$ cat config.mk
export PLATFORM = asap7
export DESIGN_NAME = instr_sequencer
export DESIGN_NICKNAME = d
export VERILOG_FILES = /design/src/rtl/instr_sequencer.sv
export SDC_FILE = /design/constraint.sdc
export NUM_CORES = 1
export LEC_CHECK = 0
export BUFFER_PORTS_ARGS = -buffer_cell BUFx4_ASAP7_75t_R
export CAP_MARGIN = 20
export CORE_UTILIZATION = 25
export CORNER = WC
export CTS_CLUSTER_DIAMETER = 20
export DETAILED_ROUTE_END_ITERATION = 8
export HOLD_SLACK_MARGIN = 2.0
export PLACE_DENSITY = 0.46
export SKIP_CTS_REPAIR_TIMING = 1
export SLEW_MARGIN = 20
export SYNTH_ARGS = -nofsm -noshare
export SYNTH_HDL_FRONTEND = slang
export SYNTH_SLANG_ARGS = --single-unit
$ cat constraint.sdc
# times in ps, capacitances in fF
create_clock -name clk -period 400 [get_ports clk]
set_clock_uncertainty 15 [all_clocks]
set_input_delay 0 -clock clk [delete_from_list [all_inputs] [get_ports clk]]
set_output_delay 0 -clock clk [all_outputs]
set_load 1 [all_outputs]
$ cat src/rtl/instr_sequencer.sv
// instr_sequencer: captures a 9-bit instruction on run and steps T1..T3 driving datapath controls.
module instr_sequencer #(
   parameter int CNT_W = 8
) (
   input  logic             clk,
   input  logic             rst_n,
   input  logic             run,
   input  logic [8:0]       instr,
   output logic [2:0]       XXX,
   output logic [2:0]       YYY,
   output logic             fn_sig,
   output logic             sn_sig,
   output logic             reg_wr,
   output logic             din_out,
   output logic             a_load,
   output logic             g_load,
   output logic             g_out,
   output logic [1:0]       alu_op,
   output logic             busy,
   output logic             done,
   output logic             illegal,
   output logic [CNT_W-1:0] instr_cnt
);
   typedef enum logic [1:0] {IDLE, T1, T2, T3} state_t;
   state_t state, nxt;
   logic [8:0] ir;
   logic [2:0] op;
   assign op  = ir[8:6];
   assign XXX = ir[5:3];
   assign YYY = ir[2:0];
   always_ff @(posedge clk) begin
      if (!rst_n) begin
         state     <= IDLE;
         ir        <= '0;
         instr_cnt <= '0;
      end else begin
         state <= nxt;
         if (state == IDLE && run) ir <= instr;
         if (done) instr_cnt <= instr_cnt + 1'b1;
      end
   end
   always_comb begin
      nxt     = IDLE;
      fn_sig  = 1'b0;
      sn_sig  = 1'b0;
      reg_wr  = 1'b0;
      din_out = 1'b0;
      a_load  = 1'b0;
      g_load  = 1'b0;
      g_out   = 1'b0;
      alu_op  = 2'b00;
      busy    = state != IDLE;
      done    = 1'b0;
      illegal = 1'b0;
      case (state)
         IDLE: nxt = run ? T1 : IDLE;
         T1: begin
            if (op[2]) begin
               done    = 1'b1;
               illegal = 1'b1;
            end else if (op[1]) begin
               sn_sig = 1'b1;
               a_load = 1'b1;
               nxt    = T2;
            end else begin
               fn_sig  = ~op[0];
               din_out = op[0];
               g_load  = 1'b1;
               nxt     = T2;
            end
         end
         T2: begin
            // ADD/SUB compute here; MV/MVI already finish with the write-back
            if (op[1]) begin
               fn_sig = 1'b1;
               g_load = 1'b1;
               alu_op = op[0] ? 2'b10 : 2'b01;
               nxt    = T3;
            end else begin
               g_out  = 1'b1;
               sn_sig = 1'b1;
               reg_wr = 1'b1;
               done   = 1'b1;
            end
         end
         T3: begin
            g_out  = 1'b1;
            sn_sig = 1'b1;
            reg_wr = 1'b1;
            done   = 1'b1;
         end
         default: nxt = IDLE;
      endcase
   end
endmodule

$ cat asap7_excerpts/config.mk
# Some lines of asap7/config.mk
# The design's config.mk overrides what is set with ?=.
export DONT_USE_CELLS          = *x1p*_ASAP7* *xp*_ASAP7*
export DONT_USE_CELLS          += SDF* ICG*
export IO_PLACER_H             ?= M4
export IO_PLACER_V             ?= M5
export PLACE_DENSITY ?= 0.60
export MIN_ROUTING_LAYER       ?= M2
export MIN_CLK_ROUTING_LAYER   ?= M4
export MAX_ROUTING_LAYER       ?= M7
$ cat asap7_excerpts/tech.lef
# Some lines of asap7/lef/asap7_tech_1x_201209.lef
LAYER M2
  TYPE ROUTING ;
  DIRECTION HORIZONTAL ;
  WIDTH 0.018 ;
  PITCH 0.045 0.036 ;
END M2
LAYER M3
  TYPE ROUTING ;
  DIRECTION VERTICAL ;
  PITCH 0.036 ;
  WIDTH 0.018 ;
END M3
LAYER M4
  TYPE ROUTING ;
  DIRECTION HORIZONTAL ;
  PITCH 0.048 ;
  WIDTH 0.024 ;
END M4
LAYER M5
  TYPE ROUTING ;
  DIRECTION VERTICAL ;
  PITCH 0.048 ;
  WIDTH 0.024 ;
END M5
LAYER M6
  TYPE ROUTING ;
  DIRECTION HORIZONTAL ;
  PITCH 0.064 ;
  WIDTH 0.032 ;
END M6
LAYER M7
  TYPE ROUTING ;
  DIRECTION VERTICAL ;
  PITCH 0.064 ;
  WIDTH 0.032 ;
  TYPE ROUTING ;
  DIRECTION VERTICAL ;
END M7
# Some lines of asap7/lef/asap7sc7p5t_28_R_1x_220121a.lef
SITE asap7sc7p5t
  CLASS CORE ;
  SIZE 0.054 BY 0.270 ;
END asap7sc7p5t
$ cat asap7_excerpts/setRC.tcl
# Some lines of asap7/setRC.tcl
# Resistance in kohm and capacitance in fF, per um of wire. Final timing uses extracted values instead.
set_layer_rc -layer M2 -resistance 4.62311E-02 -capacitance 1.84542E-01
set_layer_rc -layer M3 -resistance 3.63251E-02 -capacitance 1.53955E-01
set_layer_rc -layer M4 -resistance 2.03083E-02 -capacitance 1.89434E-01
set_layer_rc -layer M5 -resistance 1.93005E-02 -capacitance 1.71593E-01
set_layer_rc -layer M6 -resistance 1.18619E-02 -capacitance 1.76146E-01
set_layer_rc -layer M7 -resistance 1.25311E-02 -capacitance 1.47030E-01
set_wire_rc -signal -resistance 3.23151E-02 -capacitance 1.73323E-01
set_wire_rc -clock -resistance 5.13971E-02 -capacitance 1.44549E-01
$ cat asap7_excerpts/cells.lib
/* Parts of the Liberty data used for synthesis and timing (excerpt, values as in the source). It
   holds, for a selection of cell families, the type with the most total area after synthesis of run
   1. It also covers part of the worst setup path after layout of run 1. Delay tables are given for
   some arcs of that path. The other tables are samples, cut to their first index points. All files
   have the units and conditions of the first. Other cells, attributes and tables are omitted. */
/* asap7/lib/NLDM/asap7sc7p5t_INVBUF_RVT_SS_nldm_220122.lib.gz */
library (asap7sc7p5t_INVBUF_RVT_SS_nldm_211120) {
  delay_model : table_lookup;
  capacitive_load_unit (1,ff);
  leakage_power_unit : "1pW";
  time_unit : "1ps";
  voltage_unit : "1V";
  input_threshold_pct_fall : 50;
  input_threshold_pct_rise : 50;
  nom_temperature : 100;
  nom_voltage : 0.63;
  output_threshold_pct_fall : 50;
  output_threshold_pct_rise : 50;
  slew_lower_threshold_pct_fall : 10;
  slew_lower_threshold_pct_rise : 10;
  slew_upper_threshold_pct_fall : 90;
  slew_upper_threshold_pct_rise : 90;
  operating_conditions (PVT_0P63V_100C) {
    process : 1;
    temperature : 100;
    voltage : 0.63;
  }
  lu_table_template (delay_template_7x7_x1) {
    variable_1 : input_net_transition;
    variable_2 : total_output_net_capacitance;
  }
  cell (BUFx2_ASAP7_75t_R) {
    area : 0.0729;
    leakage_power () {
      value : 1885.9;
    }
    pin (Y) {
      direction : output;
      function : "A";
    }
    pin (A) {
      direction : input;
      capacitance : 0.5065;
      rise_capacitance : 0.5065;
      fall_capacitance : 0.506375;
    }
  }
  cell (BUFx4_ASAP7_75t_R) {
    area : 0.10206;
    pin (Y) {
      direction : output;
      function : "A";
      timing () {
        related_pin : "A";
        timing_sense : positive_unate;
        timing_type : combinational;
        cell_rise (delay_template_7x7_x1) {
          index_1 ("5, 10, 20, 40, 80, 160, 320");
          index_2 ("2.88, 5.76, 11.52, 23.04, 46.08, 92.16, 184.32");
          values ( \
            "33.5128, 39.4729, 49.7849, 68.8996, 106.243, 180.491, 328.688", \
            "35.2431, 41.2353, 51.5408, 70.6716, 108.036, 182.248, 330.449", \
            "38.878, 44.8562, 55.1494, 74.2905, 111.627, 185.888, 334.085", \
            "46.5593, 52.5005, 62.7893, 81.939, 119.336, 193.587, 341.807", \
            "59.8078, 65.8752, 76.1721, 95.2065, 132.663, 206.858, 355.043", \
            "78.3359, 84.8688, 95.4042, 114.652, 151.977, 226.092, 374.238", \
            "103.817, 111.04, 122.401, 141.885, 179.146, 253.25, 400.913" \
          );
        }
      }
    }
    pin (A) {
      direction : input;
      capacitance : 0.511385;
      rise_capacitance : 0.511385;
      fall_capacitance : 0.510635;
    }
  }
  cell (INVx1_ASAP7_75t_R) {
    area : 0.04374;
    leakage_power () {
      value : 707.158;
    }
    pin (Y) {
      direction : output;
      function : "!A";
    }
    pin (A) {
      direction : input;
      capacitance : 0.578766;
      rise_capacitance : 0.578766;
      fall_capacitance : 0.578112;
    }
  }
}
/* asap7/lib/NLDM/asap7sc7p5t_OA_RVT_SS_nldm_211120.lib.gz */
library (asap7sc7p5t_OA_RVT_SS_nldm_211120) {
  power_lut_template (power_template_7x7_x1) {
    variable_1 : input_transition_time;
    variable_2 : total_output_net_capacitance;
  }
  cell (OA211x2_ASAP7_75t_R) {
    area : 0.11664;
    leakage_power () {
      value : 2244.72;
    }
    pin (Y) {
      direction : output;
      function : "(A1 * B * C) + (A2 * B * C)";
      internal_power () {
        related_pin : "C";
        when : "(!A1 * A2 * B)";
        rise_power (power_template_7x7_x1) {
          index_1 ("5, 10, 20");
          index_2 ("1.44, 2.88");
          values ( \
            "0.144204, 0.147983", \
            "0.143526, 0.147316", \
            "0.142332, 0.146423" \
          );
        }
      }
    }
    pin (A1) {
      direction : input;
      capacitance : 0.452518;
      rise_capacitance : 0.450054;
      fall_capacitance : 0.452518;
    }
    pin (A2) {
      direction : input;
      capacitance : 0.481403;
      rise_capacitance : 0.481403;
      fall_capacitance : 0.480953;
    }
    pin (B) {
      direction : input;
      capacitance : 0.364942;
      rise_capacitance : 0.364942;
      fall_capacitance : 0.359935;
    }
    pin (C) {
      direction : input;
      capacitance : 0.375156;
      rise_capacitance : 0.375156;
      fall_capacitance : 0.368269;
    }
  }
}
/* asap7/lib/NLDM/asap7sc7p5t_SEQ_RVT_SS_nldm_220123.lib */
library (asap7sc7p5t_SEQ_RVT_SS_nldm_220123) {
  power_lut_template (passive_power_template_7x1) {
    variable_1 : input_transition_time;
  }
  cell (DFFHQNx1_ASAP7_75t_R) {
    area : 0.2916;
    leakage_power () {
      value : 3148.24;
    }
    pin (QN) {
      direction : output;
      function : "IQN";
    }
    pin (CLK) {
      direction : input;
      capacitance : 0.446638;
      rise_capacitance : 0.446567;
      fall_capacitance : 0.446638;
      internal_power () {
        when : "(!D * !QN)";
        fall_power (passive_power_template_7x1) {
          index_1 ("5, 10, 20");
          values ( \
            "0.451302, 0.449199, 0.445102" \
          );
        }
      }
    }
    pin (D) {
      direction : input;
      capacitance : 0.524726;
      rise_capacitance : 0.524726;
      fall_capacitance : 0.518657;
    }
    ff (IQN,IQNN) {
      clocked_on : "CLK";
      next_state : "!D";
    }
  }
}
/* asap7/lib/NLDM/asap7sc7p5t_SIMPLE_RVT_SS_nldm_211120.lib.gz */
library (asap7sc7p5t_SIMPLE_RVT_SS_nldm_211120) {
  lu_table_template (delay_template_7x7_x1) {
    variable_1 : input_net_transition;
    variable_2 : total_output_net_capacitance;
  }
  cell (AND3x2_ASAP7_75t_R) {
    area : 0.10206;
    pin (Y) {
      direction : output;
      function : "(A * B * C)";
      timing () {
        related_pin : "C";
        timing_sense : positive_unate;
        timing_type : combinational;
        cell_rise (delay_template_7x7_x1) {
          index_1 ("5, 10, 20, 40, 80, 160, 320");
          index_2 ("1.44, 2.88, 5.76, 11.52, 23.04, 46.08, 92.16");
          values ( \
            "41.4603, 48.089, 59.1621, 78.7857, 116.233, 190.245, 337.879", \
            "42.6967, 49.3225, 60.3982, 80.0486, 117.482, 191.49, 339.126", \
            "44.7684, 51.4141, 62.4758, 82.1349, 119.569, 193.587, 341.222", \
            "48.6515, 55.1477, 66.2, 85.834, 123.251, 197.257, 344.883", \
            "55.4782, 62.2038, 73.385, 93.1154, 130.547, 204.577, 352.228", \
            "65.8791, 73.0677, 84.5083, 104.523, 142.3, 216.391, 364", \
            "81.7896, 89.3917, 101.385, 121.826, 159.822, 234.174, 381.979" \
          );
        }
      }
    }
    pin (A) {
      direction : input;
      capacitance : 0.548068;
      rise_capacitance : 0.547896;
      fall_capacitance : 0.548068;
    }
    pin (B) {
      direction : input;
      capacitance : 0.509482;
      rise_capacitance : 0.509482;
      fall_capacitance : 0.499963;
    }
    pin (C) {
      direction : input;
      capacitance : 0.542222;
      rise_capacitance : 0.542222;
      fall_capacitance : 0.531635;
    }
  }
}
Yosys cells after proc, flatten, opt, wreduce, memory -nomap -nowiden --
Index checks and enable logic that the tools add are counted. Widths: inputs -> output; s select.
Storage, ports and cells: flip-flop bits (word level) 19, input bits 12, word-level logic and storage cells 35
Operators by class: $add $sub $neg 1, equality and inequality tests 3, mux-type cells 24, bitwise gates (word level) 1, reductions and logical operators 3
Operator list (count):
- $mux 1 | 13
- $mux 2 | 5
- $add 8x1->8 const B | 1
- $pmux 1 s2 | 3
- $pmux 1 s3 | 2
- $pmux 2 s3 | 1
- $eq 2x2->1 const B | 2
- $eq 2x1->1 const B | 1
- $logic_not 2->1 | 1
- $reduce_bool 2->1 | 1
- $logic_and 1x1->1 | 1
- $not 1->1 | 1

Longest topological paths before layout --
Gate-level depths: netlist of run 1.
depth after elaboration 4, depth in mapped cells 8, gate-level depth less buffers 4

Least setup slack after synthesis of run 1 --
Ideal clock, no wire load.
path type register to register, start point register instr_cnt[1], end point register instr_cnt[6], arrival time 312.9 ps, required time 358.2 ps, slack 45.2 ps, cell stages (with the launch flop) 6, buffers on the path 1, clock period less this slack 354.8 ps, path through DFFHQNx1 > OR4x1 > OR3x1 > OAI21x1 > OA211x2 > BUFx6f
Between the ends: longest elaborated chain between the ends 1
RTL lines:
- start: declaration | line 22 | output logic [CNT_W-1:0] instr_cnt
- start signal: assignment | line 39 | if (done) instr_cnt <= instr_cnt + 1'b1;
- $add 8x1->8 | line 39
No other way between the ends. A chain may end at the register's enable or synchronous reset.

Final worst setup path of run 1 --
start point register state[0], end point output port sn_sig
Between the ends: longest elaborated chain between the ends 2, elaborated cells between the ends (all ways) 4
RTL lines:
- start: declaration | line 25 | state_t state, nxt;
- start signal: assignment | line 37 | state <= nxt;
- $eq 2x2->1 / $eq 2x1->1 (equally long branches) | line 55 | case (state)
- $pmux 1 s3 * | line 55
- end: declaration | line 12 | output logic sn_sig,
Every way passes the cells marked *; elsewhere a longest branch is shown, timed or not.

Cells and area after synthesis of run 1, for the excerpt's cell types --
Cells by type:
- DFFHQNx1 | count 19, area of all instances 5.540 um^2
- OA211x2 | count 13, area of all instances 1.516 um^2
- BUFx2 | count 16, area of all instances 1.166 um^2
- INVx1 | count 21, area of all instances 0.919 um^2
- AND3x2 | count 1, area of all instances 0.102 um^2
- types not in the excerpt (18) | count 57, area of all instances 6.561 um^2
- all cells | count 127, area of all instances 15.805 um^2

Slew, load and delay along the final worst setup path of run 1 --
Extracted parasitics: loads include the wires, and delays are computed at the effective capacitance, not at the whole load.
Start of the path: path type register to output, clock arrival at the launching flip-flop 65.8 ps
Arc by arc:
- DFFHQNx1 | pins CLK to QN, edge in and out rise to fall, wire delay to the input 0.0 ps, slew at the input 48.3 ps, output load 2.44 fF, cell delay 100.7 ps, output arrival 166.5 ps
- BUFx6f | pins A to Y, edge in and out fall to fall, wire delay to the input 0.2 ps, slew at the input 51.2 ps, output load 6.46 fF, cell delay 42.4 ps, output arrival 209.0 ps
- INVx1 | pins A to Y, edge in and out fall to rise, wire delay to the input 0.6 ps, slew at the input 19.9 ps, output load 1.26 fF, cell delay 18.8 ps, output arrival 228.4 ps
- AND3x2 | pins C to Y, edge in and out rise to rise, wire delay to the input 0.1 ps, slew at the input 23.8 ps, output load 3.22 fF, cell delay 53.3 ps, output arrival 281.8 ps
- AND2x2 | pins B to Y, edge in and out rise to rise, wire delay to the input 0.2 ps, slew at the input 35.9 ps, output load 1.10 fF, cell delay 36.5 ps, output arrival 318.4 ps
- OR2x2 | pins B to Y, edge in and out rise to rise, wire delay to the input 0.1 ps, slew at the input 16.3 ps, output load 0.55 fF, cell delay 26.3 ps, output arrival 344.8 ps
- BUFx4 | pins A to Y, edge in and out rise to rise, wire delay to the input 0.0 ps, slew at the input 11.5 ps, output load 1.15 fF, cell delay 32.2 ps, output arrival 377.0 ps
End of the path: arrival time 377.1 ps, required time 385.0 ps, slack 7.9 ps

==> results of run 1 <==
per-stage QoR:
stage / util / TNS (ps) / setup slack (ps) / hold WS [ps] / std cells
finish: 0.3493 / 0 / 7.912 / 28.69 / 239
global route: 0.3493 / -8.989 / -8.989 / 24.26 / 239
CTS: 0.3099 / -15.03 / -15.03 / -31.09 / 207
detailed placement: 0.3051 / 0 / 44.80 / 51.84 / 203
global placement: 0.3051 / 0 / 49.41 / 50.51 / 203
floorplan: - / 0 / 45.20 / 19.10 / 127
layout by cell type, fill, tap and decap left out, drive strengths merged, types with 2 or more instances in the layout:
cell     n
OA211   13
OR2      3
DFFHQN  19
OR4      2
AND3     8
OA21     2
OR3      4
INV     21
BUF     81
AND2     3
AO21     4
OAI21    7
NAND2   10
registers in the layout, summed over array words and instances (netlist names):
signal	flops
ir	9
state	2
instr_cnt	8
cells by family after synthesis:
| group | Yosys count | share of synthesized area |
|---|---|---|
| buf+inv | 48 | 0.2537 |
| simple gates | 31 | 0.1873 |
| compound gates | 28 | 0.1974 |
| flops | 19 | 0.3506 |
| xor+xnor | 1 | 0.01107 |
Yosys cell counts (3+ instances only):
master | count | area share
INVx1 | 21 | 0.058
DFFHQNx1 | 19 | 0.35
BUFx2 | 16 | 0.074
OA211x2 | 13 | 0.096
NAND2x1 | 8 | 0.044
AND3x1 | 7 | 0.039
BUFx6f | 7 | 0.065
OAI21x1 | 7 | 0.052
AO21x1 | 4 | 0.022
OR3x1 | 4 | 0.022
AND2x2 | 3 | 0.017
BUFx12f | 3 | 0.050
power by group:
part           internal, uW  switching, uW
Sequential             47.2           1.72
Clock                  7.93           13.2
Combinational          16.9           10.5
Total                  72.0           25.4
worst min path at each step:
stage / from / endpoint / slack [ps] / cells past startpoint
floorplan: run / state[0] / 19 / 2
global placement: rst_n / instr_cnt[5] / 51 / 3
detailed placement: rst_n / instr_cnt[5] / 52 / 3
CTS: rst_n / instr_cnt[5] / -31 / 3
global route: rst_n / instr_cnt[0] / 24 / 4
finish: rst_n / instr_cnt[0] / 29 / 4
worst max-delay path, stage by stage (launching register included):
cell and delay (ps):
DFFHQNx1 101, BUFx6f 42, INVx1 19, AND3x2 53, AND2x2 36, OR2x2 26
BUFx4 32
final cells by class:
type	count	area, um^2	share of cell area
Tap cell	58	1.691	0.07843
Inverter	21	0.9185	0.04260
Sequential cell	19	5.540	0.2569
Multi-Input combinational cell	60	6.284	0.2914
Timing Repair Buffer	77	6.838	0.3171
Clock buffer	4	0.2916	0.01352
per-layer routing:
metal  wire, um  GRT usage  vias to the layer above
M7            0          0                        -
M6            0          0                        0
M5            9    0.01165                        0
M4           28    0.02481                       16
M3          123    0.05302                       52
M2          122    0.07336                      608
M1            -          -                      498
==> run_results.csv, run 1 <==
group,metric,value,unit
timing,finalHoldViolations,0,
power_and_ir_drop,power,97.70,uW
finish,fin_area,21.56,um^2
timing,fmax,2550,MHz
drt,wl,282,um
finish,fillers,315,
global_routing,grt_overflow,0,
setup_path,r2r-end,"instr_cnt[7]",
clock_tree,clock_sinks,19,
timing,rsz0062_at_grt,"yes",
synthesis,syn_area_per_cell,0.1244,um^2
floorplan,placementRows,29,
finish,nets,194,
flow_run,cap_violations,0,
clock_tree,clockBufferDepth,2,
drt,drt_iter0_markers,0,
synthesis,yosysWarnings,1,
clock_tree,cts_tree,"done",
drt,vias,1174,
drt,ant_nets,0,
global_routing,grt_max_degree,20,
drt,dr.pass1.iters,1,
finish,area_growth,36.44,%
global_routing,grt_pass1_vias,982,
timing,min_period,392.1,ps
floorplan,core,61.73,um^2
synthesis,ys_async_sr_fraction,0,
floorplan,fp.dieArea,99.02,um^2
power_and_ir_drop,ir_drop,1045,uV
synthesis,synth_flop_cell,"DFFHQNx1",
clock_tree,cts_root_buf,"BUFx2",
clock_tree,clk_latency,67,ps
drt,routed_via_density,4.912,
finish,drive_gt1_frac,0.5912,
synthesis,syn_area,15.81,um^2
placed_design,dp_hpwl,202.3,um
timing,setup_viol,0,
setup_path,crit_end,"sn_sig",
setup_path,r2r_setup_slack,46,ps
outcome,status,"complete, no violations",
global_routing,grtUsageTotal,0.03281,
finish,antennaDiodeCount,0,
setup_path,critPathLaunch,"state[0]",
setup_path,path_class,"register to output pin",
synthesis,syn-num-nets,139,
setup_path,r2r-start,"instr_cnt[3]",
drt,drc_errors,0,
setup_path,arrival,377,ps
global_routing,grt_pass1_wl,418,um
power_and_ir_drop,power_density,4531,nW/um^2
floorplan,die_h,9.951,um
floorplan,initial_core_util,0.2560,
power_and_ir_drop,leakagePower,0.3243,uW
synthesis,syn_inst,127,
timing,period_share,0.9802,
setup_path,critPathMaxFanout,8,
timing,drv_slew,0,
floorplan,dieWidth,9.951,um
setup_path,required,385,ps
synthesis,synth_cell_types,23,
setup_path,end_kind,"output pin",
placed_design,gp_congestion,0.5152,
drt,routedWlPerCell,1.180,um
timing,max_slew_margin,0.7715,
clock_tree,cts_buffers,3,
worst_hold_path,hp-class,"input pin to register",
clock_tree,htree_levels,1,
setup_path,rr_worst_depth,4,
synthesis,seq_area_frac_synth,0.3506,
placed_design,place_area,18.84,um^2
placed_design,place.port_buffers,37,
synthesis,synth_seq_cells,19,
setup_path,worstSetupStartpointType,"register",
timing,tightestPinTransition,73.11,ps
clock_tree,path_clk_slew,48,ps
floorplan,io_pins,38,
(Power assumes the default switching activity.)
==> run 2: changes to the inputs <==
--- a/config.mk
+++ b/config.mk
@@ -13,6 +13,7 @@
 export DETAILED_ROUTE_END_ITERATION = 8
 export HOLD_SLACK_MARGIN = 2.0
 export PLACE_DENSITY = 0.46
+export REMOVE_ABC_BUFFERS = 1
 export SKIP_CTS_REPAIR_TIMING = 1
 export SLEW_MARGIN = 20
 export SYNTH_ARGS = -nofsm -noshare
==> run_results.csv, run 2 (synthesis gave the netlist of run 1 again) <==
group,metric,value,unit
timing,fin_ws,17.35,ps
floorplan,fp.dieArea,99.02,um^2
clock_tree,cts_buffers,3,
drt,wl,312,um
power_and_ir_drop,power,96.76,uW
finish,reg_top3,"ir: 9 flops, instr_cnt: 8 flops, state: 2 flops",
clock_tree,htree_levels,1,
drt,dr.pass1.iters,3,
timing,tightestPinTransition,74.31,ps
clock_tree,cts_tree,"done",
clock_tree,cts_root_buf,"BUFx2",
global_routing,grt_max_degree,20,
timing,setup_viol,0,
setup_path,arrival,368,ps
setup_path,end_kind,"output pin",
finish,area_growth,34.13,%
finish,fillers,325,
power_and_ir_drop,power_density,4564,nW/um^2
drt,wl_m4,32,um
timing,fmax,2613,MHz
global_routing,grtUsageTotal,0.03623,
finish,drive_gt1_frac,0.5763,
drt,routedLengthm2,122,um
global_routing,grt_pass1_wl,460,um
drt,vias,1149,
timing,min_period,382.6,ps
drt,routedWlPerCell,1.328,um
global_routing,grt_pass1_vias,1029,
floorplan,core,61.73,um^2
finish,final_common_cell,"BUFx2",
finish,final_cell_mix,"BUFx2 (38), BUFx4 (37), INVx1 (21)",
clock_tree,clk_latency,67,ps
timing,period_share,0.9566,
timing,max_slew_margin,0.7678,
power_and_ir_drop,leakagePower,0.3157,uW
finish,largest_register_ffs,9,
floorplan,io_pins,38,
finish,fin_area,21.20,um^2
floorplan,dieWidth,9.951,um
setup_path,path_class,"register to output pin",
floorplan,placementRows,29,
drt,drc_errors,0,
flow_run,cap_violations,0,
timing,drv_slew,0,
clock_tree,clockBufferDepth,2,
placed_design,place.port_buffers,37,
placed_design,dp_hpwl,221.8,um
finish,antennaDiodeCount,0,
setup_path,required,385,ps
placed_design,gp_congestion,0.4893,
clock_tree,path_clk_slew,50,ps
floorplan,die_h,9.951,um
placed_design,place_area,18.71,um^2
placed_design,pre_cts_ws,45.98,ps
drt,routed_via_density,4.889,
worst_hold_path,hp-class,"input pin to register",
setup_path,critPathMaxFanout,6,
placed_design,dp_cells,202,
timing,rsz0062_at_grt,"no",
finish,largest_register,"ir",
finish,final_util,0.3434,
outcome,status,"complete, no violations",
drt,m3_length,143,um
drt,ant_nets,0,
timing,finalHoldViolations,0,
power_and_ir_drop,ir_drop,1019,uV
drt,drt_iter0_markers,16,
floorplan,initial_core_util,0.2560,
finish,stdcell_count,235,
setup_path,worstSetupStartpointType,"register",
finish,nets,190,
clock_tree,clock_sinks,19,
global_routing,grt_overflow,0,
run 2: cell types whose count changed in the layout (fill, tap and decap cells not counted), sizes merged:
cell	delta
BUF	-4
run 2: path summary, 6_finish.rpt:
| kind | startpoint | to | slack, ps | depth (start not counted) |
|---|---|---|---|---|
| max | state[1] | sn_sig | 17 | 5 |
| max reg2reg | instr_cnt[3] | instr_cnt[7] | 39 | 4 |
| min reg2reg | instr_cnt[5] | instr_cnt[5] | 75 | 1 |
| min | instr[4] | ir[4] | 26 | 4 |
run 2: power by group:
part           internal (uW)  switching, uW
Combinational           15.9           10.3
Sequential              47.2           1.81
Clock                   7.93           13.3
Total                   71.0           25.4
run 2: stage by stage:
stage	hold slack, ps	TNS, ps
floorplan	-14.46	0
global placement	51.96	0
detailed placement	52.73	0
CTS	-30.84	-11.93
global route	21.27	0
finish	25.95	0
run 2: per-layer routing:
layer | vias to the layer above | global-route usage
M3 | 59 | 0.06698
M7 | - | 0
M1 | 490 | -
M5 | 2 | 0.01639
M6 | 0 | 0
M4 | 19 | 0.01737
M2 | 579 | 0.07718
run 2: cell type report:
| cell class | instances | area [um^2] | share of cell area |
|---|---|---|---|
| Clock buffer | 4 | 0.2916 | 0.01376 |
| Inverter | 21 | 0.9185 | 0.04333 |
| Multi-Input combinational cell | 60 | 6.269 | 0.2957 |
| Sequential cell | 19 | 5.540 | 0.2613 |
| Tap cell | 58 | 1.691 | 0.07978 |
| Timing Repair Buffer | 73 | 6.488 | 0.3061 |
run 2: critical path, cell delays in order, from the launching register on:
cell and delay [ps]:
DFFHQNx1 93, BUFx2 51, AND3x2 58, AND2x2 38
OR2x2 28, BUFx4 33
